$ cat src/rtl/regfile_read_arbiter.sv
// Round-robin arbiter/sequencer sharing one register-file read port between fetch bursts (req 0) and single reads (req 1).
// Accept->first beat valid in 2 cycles, one beat per 2 cycles; each beat is held until rsp_ready, which stalls the burst.
module regfile_read_arbiter #(
    parameter int ADDR_W = 10,
    parameter int DATA_W = 16
) (
    input  logic              clk,
    input  logic              reset,
    input  logic              r0_valid,
    input  logic [ADDR_W-1:0] r0_addr,
    input  logic [3:0]        r0_len,
    output logic              r0_ready,
    input  logic              r1_valid,
    input  logic [ADDR_W-1:0] r1_addr,
    output logic              r1_ready,
    output logic [ADDR_W-1:0] rf_addr,
    input  logic [DATA_W-1:0] rf_data,
    output logic              rsp_valid,
    output logic [DATA_W-1:0] rsp_data,
    output logic              rsp_id,
    output logic              rsp_last,
    input  logic              rsp_ready,
    output logic              busy
);

    typedef enum logic [1:0] {IDLE, READ, HOLD} state_t;

    state_t            state_q, state_d;
    logic              prio_q, prio_d;
    logic [ADDR_W-1:0] cur_addr_q, cur_addr_d;
    logic [3:0]        len_q, len_d;
    logic [3:0]        beat_cnt_q, beat_cnt_d;
    logic              id_q, id_d;
    logic              rsp_valid_q, rsp_valid_d;
    logic [DATA_W-1:0] rsp_data_q, rsp_data_d;
    logic              rsp_id_q, rsp_id_d;
    logic              rsp_last_q, rsp_last_d;
    logic              gnt0, gnt1;

    // On a tie prio picks the winner; otherwise whichever requester is valid.
    always_comb begin
        gnt1 = r1_valid && (!r0_valid || prio_q);
        gnt0 = r0_valid && !gnt1;
    end

    assign r0_ready  = (state_q == IDLE) && gnt0 && !reset;
    assign r1_ready  = (state_q == IDLE) && gnt1 && !reset;
    assign rf_addr   = cur_addr_q;
    assign rsp_valid = rsp_valid_q;
    assign rsp_data  = rsp_data_q;
    assign rsp_id    = rsp_id_q;
    assign rsp_last  = rsp_last_q;
    assign busy      = (state_q != IDLE);

    always_comb begin
        state_d     = state_q;
        prio_d      = prio_q;
        cur_addr_d  = cur_addr_q;
        len_d       = len_q;
        beat_cnt_d  = beat_cnt_q;
        id_d        = id_q;
        rsp_valid_d = rsp_valid_q;
        rsp_data_d  = rsp_data_q;
        rsp_id_d    = rsp_id_q;
        rsp_last_d  = rsp_last_q;
        case (state_q)
            IDLE: begin
                if (gnt0 || gnt1) begin
                    cur_addr_d = gnt1 ? r1_addr : r0_addr;
                    len_d      = gnt1 ? 4'd0 : r0_len;
                    id_d       = gnt1;
                    beat_cnt_d = 4'd0;
                    state_d    = READ;
                end
            end
            READ: begin
                rsp_data_d  = rf_data;
                rsp_valid_d = 1'b1;
                rsp_id_d    = id_q;
                rsp_last_d  = (beat_cnt_q == len_q);
                state_d     = HOLD;
            end
            HOLD: begin
                if (rsp_ready) begin
                    rsp_valid_d = 1'b0;
                    if (rsp_last_q) begin
                        prio_d  = ~id_q;
                        state_d = IDLE;
                    end else begin
                        // Address wraps naturally at 2^ADDR_W.
                        cur_addr_d = cur_addr_q + 1'b1;
                        beat_cnt_d = beat_cnt_q + 4'd1;
                        state_d    = READ;
                    end
                end
            end
            default: state_d = IDLE;
        endcase
    end

    always_ff @(posedge clk or posedge reset) begin
        if (reset) begin
            state_q     <= IDLE;
            prio_q      <= 1'b0;
            cur_addr_q  <= '0;
            len_q       <= '0;
            beat_cnt_q  <= '0;
            id_q        <= 1'b0;
            rsp_valid_q <= 1'b0;
            rsp_data_q  <= '0;
            rsp_id_q    <= 1'b0;
            rsp_last_q  <= 1'b0;
        end else begin
            state_q     <= state_d;
            prio_q      <= prio_d;
            cur_addr_q  <= cur_addr_d;
            len_q       <= len_d;
            beat_cnt_q  <= beat_cnt_d;
            id_q        <= id_d;
            rsp_valid_q <= rsp_valid_d;
            rsp_data_q  <= rsp_data_d;
            rsp_id_q    <= rsp_id_d;
            rsp_last_q  <= rsp_last_d;
        end
    end

endmodule

$ cat config.mk
export PLATFORM = ihp-sg13g2
export DESIGN_NAME = regfile_read_arbiter
export DESIGN_NICKNAME = d
export VERILOG_FILES = /design/src/rtl/regfile_read_arbiter.sv
export SDC_FILE = /design/constraint.sdc
export NUM_CORES = 1
export LEC_CHECK = 0
export BUFFER_PORTS_ARGS = -buffer_cell sg13g2_buf_2
export CORE_UTILIZATION = 51
export DETAILED_ROUTE_END_ITERATION = 8
export HOLD_SLACK_MARGIN = 0.02
export PLACE_DENSITY = 0.89
export SLEW_MARGIN = 20
export SYNTH_ARGS = -nofsm -noshare
export SYNTH_HDL_FRONTEND = slang
export SYNTH_SLANG_ARGS = --single-unit
$ cat constraint.sdc
create_clock -name clk -period 1.85 [get_ports clk]
set_input_delay 0.0925 -clock clk [delete_from_list [all_inputs] [get_ports clk]]
set_output_delay 0.0925 -clock clk [all_outputs]
set_load 0.05 [all_outputs]
==> results of run 1 <==
## Yosys cell counts (6+ instances only)
cell	number	area (sq um)
nand2_1	8	58.1
and2_1	8	72.6
a221oi_1	8	116
inv_1	21	114
mux2_1	20	363
nor3_1	6	54.4
dfrbpq_1	41	2010
a22oi_1	7	75.9
buf_1	7	50.8
a21o_1	7	88.9
o21ai_1	17	154
nor2_1	8	58.1
nand3_1	8	72.6
a21oi_1	9	81.6
## where the power goes
group	total, mW	internal [mW]	switching [mW]
clock network	0.392	0.190	0.202
registers	1.97	1.76	0.211
logic	1.75	0.653	1.09
## sequential cells by signal, indices dropped and copies added, names as in the netlist
name / count
prio_q: 1
rsp_id: 1
rsp_last: 1
beat_cnt_q: 4
rsp_valid: 1
rf_addr: 10
id_q: 1
state_q: 2
len_q: 4
rsp_data: 16
## metal layers
layer	track usage, %	vias up	wire, microns
Metal5	0	-	27
Metal4	0.384	5	231
Metal3	12.8	31	3900
Metal2	18.4	893	4060
Metal1	-	999	-
## kinds of logic after synthesis
| kind of cell | Yosys count |
|---|---|
| simple gates | 71 |
| xor+xnor | 4 |
| buf+inv | 33 |
| compound gates | 48 |
| mux | 20 |
| flops | 41 |
## layout by cell type, fill, tap and decap left out
cell and instances:
buf_2 76, dfrbpq_1 41, inv_1 28, mux2_1 20
buf_1 20, o21ai_1 17, a21oi_1 9, buf_4 9
nor2_1 8, and2_1 8, nand3_1 8, nand2_1 8
a221oi_1 8, a22oi_1 7, a21o_1 7, nor3_1 6
or2_1 5, and3_1 5, xor2_1 4, and4_1 4
nor2b_1 3, nand4_1 3, nand3b_1 3, nor2b_2 2
or3_1 2, nand2b_1 2, or4_1 2, dlygate4sd3_1 2
nor4_1 1, nor2_2 1
## metrics by stage
step                      area [sq um]  worst slack [ns]  hold WS, ns
after floorplan                   3860             0.597        0.161
after global placement            4600             0.631        0.258
after detailed placement          4600             0.578        0.260
after CTS                         4760             0.486       0.0222
after global routing              4800             0.381       0.0344
final                             4800             0.491       0.0382
## area by class of cell
type	count	area [sq um]
clock inverters	7	38.1
multi-input cells	143	1640
inverters	21	114
clock buffers	9	131
fillers	339	2390
flip-flops and latches	41	2010
repair buffers	98	867
## final timing paths
| path | from | end | slack [ns] | cells after the start |
|---|---|---|---|---|
| min in group asynchronous | reset | len_q[3] | 0.22 | 2 |
| hold reg to reg | len_q[0] | len_q[0] | 0.32 | 2 |
| max in group asynchronous | reset | beat_cnt_q[2] | 1.14 | 4 |
| hold / removal | r0_len[0] | len_q[0] | 0.04 | 3 |
| setup reg to reg | state_q[1] | rf_addr[1] | 0.53 | 5 |
| setup / recovery | prio_q | r1_ready | 0.49 | 5 |
## worst max-delay path: cells and delay by family (launching register included)
family / cells / cell delay [ns]
flip-flops: 1 / 0.21
buffers and inverters: 2 / 0.33
AND/OR/NAND/NOR: 3 / 0.50
## repair_timing
action	CTS	global route
setup buffers	0	0
endpoints found under the hold margin	0	2
hold buffers	0	2
==> results by group, run 1 <==
Setup path
  – Worst path arrival time: ~1.3 ns
  – Critical path startpoint category: flip-flop
  – Crit path required time: 1.76 ns
  – Setup Crit Path Kind: reg2out
  – Critical path peak fanout: 7
  – Element type at the critical path end: primary output
  – Max stage delay on crit path: around 0.23 ns
  – CP Cell Sequence: nand2b_1 > nand2_1 > buf_1 > nor3_1 > buf_2
  – Slowest CP cell: nand2_1

Layout
  – Post-route insts no fill: roughly 320
  – Fraction of layout cells with a size suffix above 1: around 28%
  – Layout Nets: 359
  – Antenna fix cells: 0
  – Area grow syn2layout: 24.2%
  – Fin util: ~67%

Timing
  – Slew HR: 88.8%
  – Maximum clock rate: ~740 MHz
  – RSZ-0062 raised after global routing: false
  – TNS Setup: 0 ns
  – Tmin final: between 1 and 1.5 ns
  – Pins over their fanout limit: 0
  – Final Hold Fails: 0
  – Worst slew pin tran: roughly 0.28 ns
  – Endpoints failing setup: 0
  – Setup Skew: approximately 0.010 ns
  – Crit share post-route: 73.5%
  – Final slew viol count: 0

Synth
  – Post-Syn Nets: around 260
  – Mux contribution to synthesized area: roughly a tenth
  – Post-synthesis compound-gate area fraction: 13.4%
  – Post-synthesis sequential area ratio: roughly half
  – Dominant synthesized flop cell: dfrbpq_1
  – Distinct cell type count after synthesis: 29
  – XOR/XNOR share of the synthesized area: under 10%
  – Mapped Avg Cell Area: about 18 sq um
  – Mapped cell area: between 3000 and 4000 sq um
  – Yosys warning total: 1
  – Post-Synthesis Cells: 217
  – Largest family of logic cells by synthesized area: simple AND/OR/NAND/NOR gates
  – Simple-gate share of the synthesized area: approximately 18%
  – Flops & latches, synth: 41

Pwr
  – Cell area power density: around 860 nW/um^2
  – Final Power: around 4.1 mW
  – VDD IR-drop max: slightly above 5 mV
  – Pleak: 182 nW

Route
  – Pre-antenna DRT Iters: 4
  – Routed via count: just under 2000
  – Routed wire length: roughly 8000 microns
  – DRT iter0 DRCs: about 150
  – Remaining DRCs: 0
  – Post-route ant nets: 0
  – DR vias/cell: between 6 and 7
  – Drt wl/cell: roughly 26 microns

GRT
  – Grt total ovfl: 0
  – Initial antenna violation count: 0
  – Vias in the first global route: around 2000
  – Largest net degree at the start of global routing: 9
  – GR Util All Layers: between 7 and 8%
  – First-pass GRT wire length: 12800 microns

Floorplan
  – Initial core utilization: 53.8%
  – Core Rows: 22
  – Die ar.: 14900 sq um
  – Tap Count: 0
  – Die Span Y: 122 microns
  – Core area: around 7000 sq um
  – Ports: 77
  – Die W: approximately 120 microns

Clock network
  – Clock tree root driver cell: buf_4
  – Post_cts resized: 0
  – Clock transition at the registers of the reported paths: 0.04 ns
  – CTS sink cnt: 41
  – CTS Buffer Depth: 2
  – CTS tree: done
  – H-tree Lvls: 3
  – Clk Latency, worst-skew pair: between 0.2 and 0.25 ns
  – Clock buffer count from CTS: 9

Placed design
  – IO Port Bufs: between 70 and 80
  – Placed Cells: roughly 300
  – GPL Wtd Cong: approximately 0.53
  – DP Wirelength: approximately 6600 microns

Min path
  – Hold Path Class: in2reg

Outcome
  – Outcome: finished, final reports clean

Run
  – Max-cap violations: 0
Power figures use the tool's default switching activity.
==> inputs of run 2 (changes only) <==
- CORE_UTILIZATION: 51 -> 47
- PLACE_DENSITY: 0.89 -> 0.86
- clock period: 1.85 -> 1.15 ns (I/O delays scaled with it)
==> run 2 against run 1 <==
  * Combinational power up 78%
  * Cell area up 10%
  * Non-clock buffer count up 32
  * Flip-flop and latch count unchanged
  * Setup slack worse by 0.47 ns
  * Sequential power up 62%
  * Global-route usage up 0.13 points
  * Utilization up 0.69 points
  * Clock skew down 0.0023 ns
  * Via count up 8.7%
  * Clock power up 61%
  * Wire length up 17%
  * Critical endpoint is now rf_addr[5]
  * Largest cell class unchanged
==> results by group, run 2 (synthesis gave the netlist of run 1 again) <==
GRT
  – Largest net degree at the start of global routing: 9 (unchanged)
  – First-pass GRT wire length: 13500 microns (+5.3%)
  – Initial antenna violation count: 0 (unchanged)
  – Vias in the first global route: 2003 (-1.9%)
  – GR Util All Layers: 7.87% (+0.13 points)
  – Grt total ovfl: 0 (unchanged)

Clock network
  – Clk Latency, worst-skew pair: 0.23 ns (about the same)
  – Clock transition at the registers of the reported paths: 0.05 ns (about the same)
  – CTS sink cnt: 41 (unchanged)
  – Clock tree root driver cell: buf_4
  – CTS Buffer Depth: 2 (unchanged)
  – CTS tree: done
  – H-tree Lvls: 3 (unchanged)
  – Clock buffer count from CTS: 9 (unchanged)

Placed design
  – IO Port Bufs: 76 (unchanged)
  – Post-Place Cell Area: 4720 sq um (+2.7%)
  – GPL Wtd Cong: 0.525 (-0.32%)
  – DP Wirelength: 6880 microns (+4.9%)

Setup path
  – Cell family with most CP delay: buffers and inverters
  – Slowest CP cell: dlygate4sd3_1
  – CP Cell Sequence: dlygate4sd3_1 > buf_4 > nor2b_2 > a22oi_1 > buf_2 > buf_1 > or4_1 > and2_1
  – Worst path arrival time: 1.24 ns (-0.03 ns)
  – Element type at the critical path end: flip-flop
  – Setup Crit Path Kind: in2reg
  – Worst Path Buf+Inv: 4 (+2)
  – Max stage delay on crit path: 0.36 ns (+0.13 ns)
  – CP Launch Point: rsp_ready
  – Critical path startpoint category: input pin
  – Crit path required time: 1.27 ns (-0.49 ns)
  – Critical path peak fanout: 6 (-1)
  – Reg2Reg Launch Point: state_q[1]

Pwr
  – Net Sw Frac: 36.6% (-0.048 points)
  – Switch Pwr: 2.54 mW (+69%)
  – Cell area power density: 1310 nW/um^2 (+53%)
  – Pleak: 197 nW (+8.5%)
  – Clock Power Share: 9.1% (-0.4 points)
  – Logic pwr share: 45.0% (+2.5 points)
  – Pint: 4.40 mW (+69%)
  – Flop pwr share: 45.9% (-2.0 points)
  – VDD IR-drop max: 8.07 mV (+55%)

Layout
  – Area grow syn2layout: 37.0%
  – Fraction of layout cells with a size suffix above 1: 28.8% (+1.2 points)
  – Commonest non-fill, non-tap cell in the layout: buf_2
  – Fin util: 67.5% (+0.69 points)
  – # fillers: 383 (+13%)
  – Most frequent cells in the layout: 79 x buf_2, 40 x dfrbpq_1, 27 x inv_1
  – Largest register FFs: 16 (unchanged)
  – Layout Nets: 391 (+8.9%)
  – Final Cell Area: 5290 sq um (+10%)
  – Antenna fix cells: 0 (unchanged)

Floorplan
  – Tap Count: 0 (unchanged)
  – Die W: 126 microns (+3.0%)
  – Core Rows: 23 (+4.5%)
  – Die Span Y: 126 microns (+3.0%)
  – Ports: 77 (unchanged)
  – Initial core utilization: 49.2% (-4.5 points)
  – Core area: 7850 sq um (+9.2%)
  – Die ar.: 15800 sq um (+6.0%)

Route
  – Routed via count: 2096 (+8.7%)
  – DRT iter0 DRCs: 223 (+53%)
  – Post-route ant nets: 0 (unchanged)
  – Remaining DRCs: 0 (unchanged)
  – Routed wire length: 9630 microns (+17%)
  – Drt wl/cell: 27.4 microns (+6.5%)
  – Pre-antenna DRT Iters: 4 (unchanged)
  – DR vias/cell: 5.97 (-1.2%)

Timing
  – Crit share post-route: 97.9%
  – Maximum clock rate: a little under 900 MHz
  – Final slew viol count: 0 (unchanged)
  – RSZ-0062 raised after global routing: true
  – Endpoints failing setup: 0 (unchanged)
  – Final hold slack: 0.0532 ns (+0.0151 ns)
  – TNS Setup: 0 ns (unchanged)
  – Final Hold Fails: 0 (unchanged)
  – Worst slew pin tran: 0.270 ns (-0.0105 ns)
  – Pins over their fanout limit: 0 (unchanged)
  – Slew HR: 89.2% (+0.42 points)
  – Setup Skew: 0.00774 ns (-0.00234 ns)
  – Tmin final: 1.13 ns

Run
  – Max-cap violations: 0 (unchanged)

Min path
  – Hold Path Class: in2reg
  – Hold_sp: rf_data[3]

Outcome
  – Outcome: finished, final reports clean
## run 2: layout make-up
cell class / instances / area (sq um) / share of cell area, %
sequential: 41 / 2010 / 38.0
multi-input combinational: 143 / 1640 / 31.0
timing repair buffer: 130 / 1360 / 25.6
clock buffer: 9 / 131 / 2.47
inverter: 21 / 116 / 2.19
clock inverter: 7 / 38.1 / 0.720
## run 2: metal layers
layer	GRT usage, %	wire length, microns	up-vias
Metal1	-	-	1062
Metal2	19.7	4880	956
Metal3	12.4	4280	76
Metal4	0.241	472	2
Metal5	0	1	-
## run 2: repair_timing
item                                    4_1_cts  5_1_grt
hold buffers                                  9       10
endpoints found under the setup margin        2        4
endpoints found under the hold margin         9       10
setup buffers                                 0        8
pin swaps                                     0        3
gates resized for setup                       1        4
## run 2: power by group through the flow
stage          Combinational (mW)  Clock, mW  Sequential, mW
2_1_floorplan                1.29          0            3.90
3_3_place_gp                 2.91          0            3.16
3_5_place_dp                 2.96          0            3.19
4_1_cts                      2.99      0.650            3.16
5_1_grt                      3.33      0.714            3.24
6_report                     3.12      0.633            3.19
## run 2: final timing paths
path / cells past startpoint / endpoint / slack (ns)
setup / recovery: 8 / rf_addr[5] / 0.02
min in group asynchronous: 2 / beat_cnt_q[2] / 0.11
hold / removal: 2 / rsp_data[3] / 0.05
hold reg to reg: 2 / rsp_valid / 0.31
setup reg to reg: 6 / rf_addr[5] / 0.10
max in group asynchronous: 4 / rf_addr[5] / 0.69
## run 2: per-stage QoR
step	power (mW)	setup slack (ns)	instances
CTS	6.80	0.0145	333
global placement	6.07	0.145	308
global route	7.28	-0.00285	351
floorplan	5.18	0.0617	217
finish	6.95	0.0243	351
detailed placement	6.14	0.0808	308
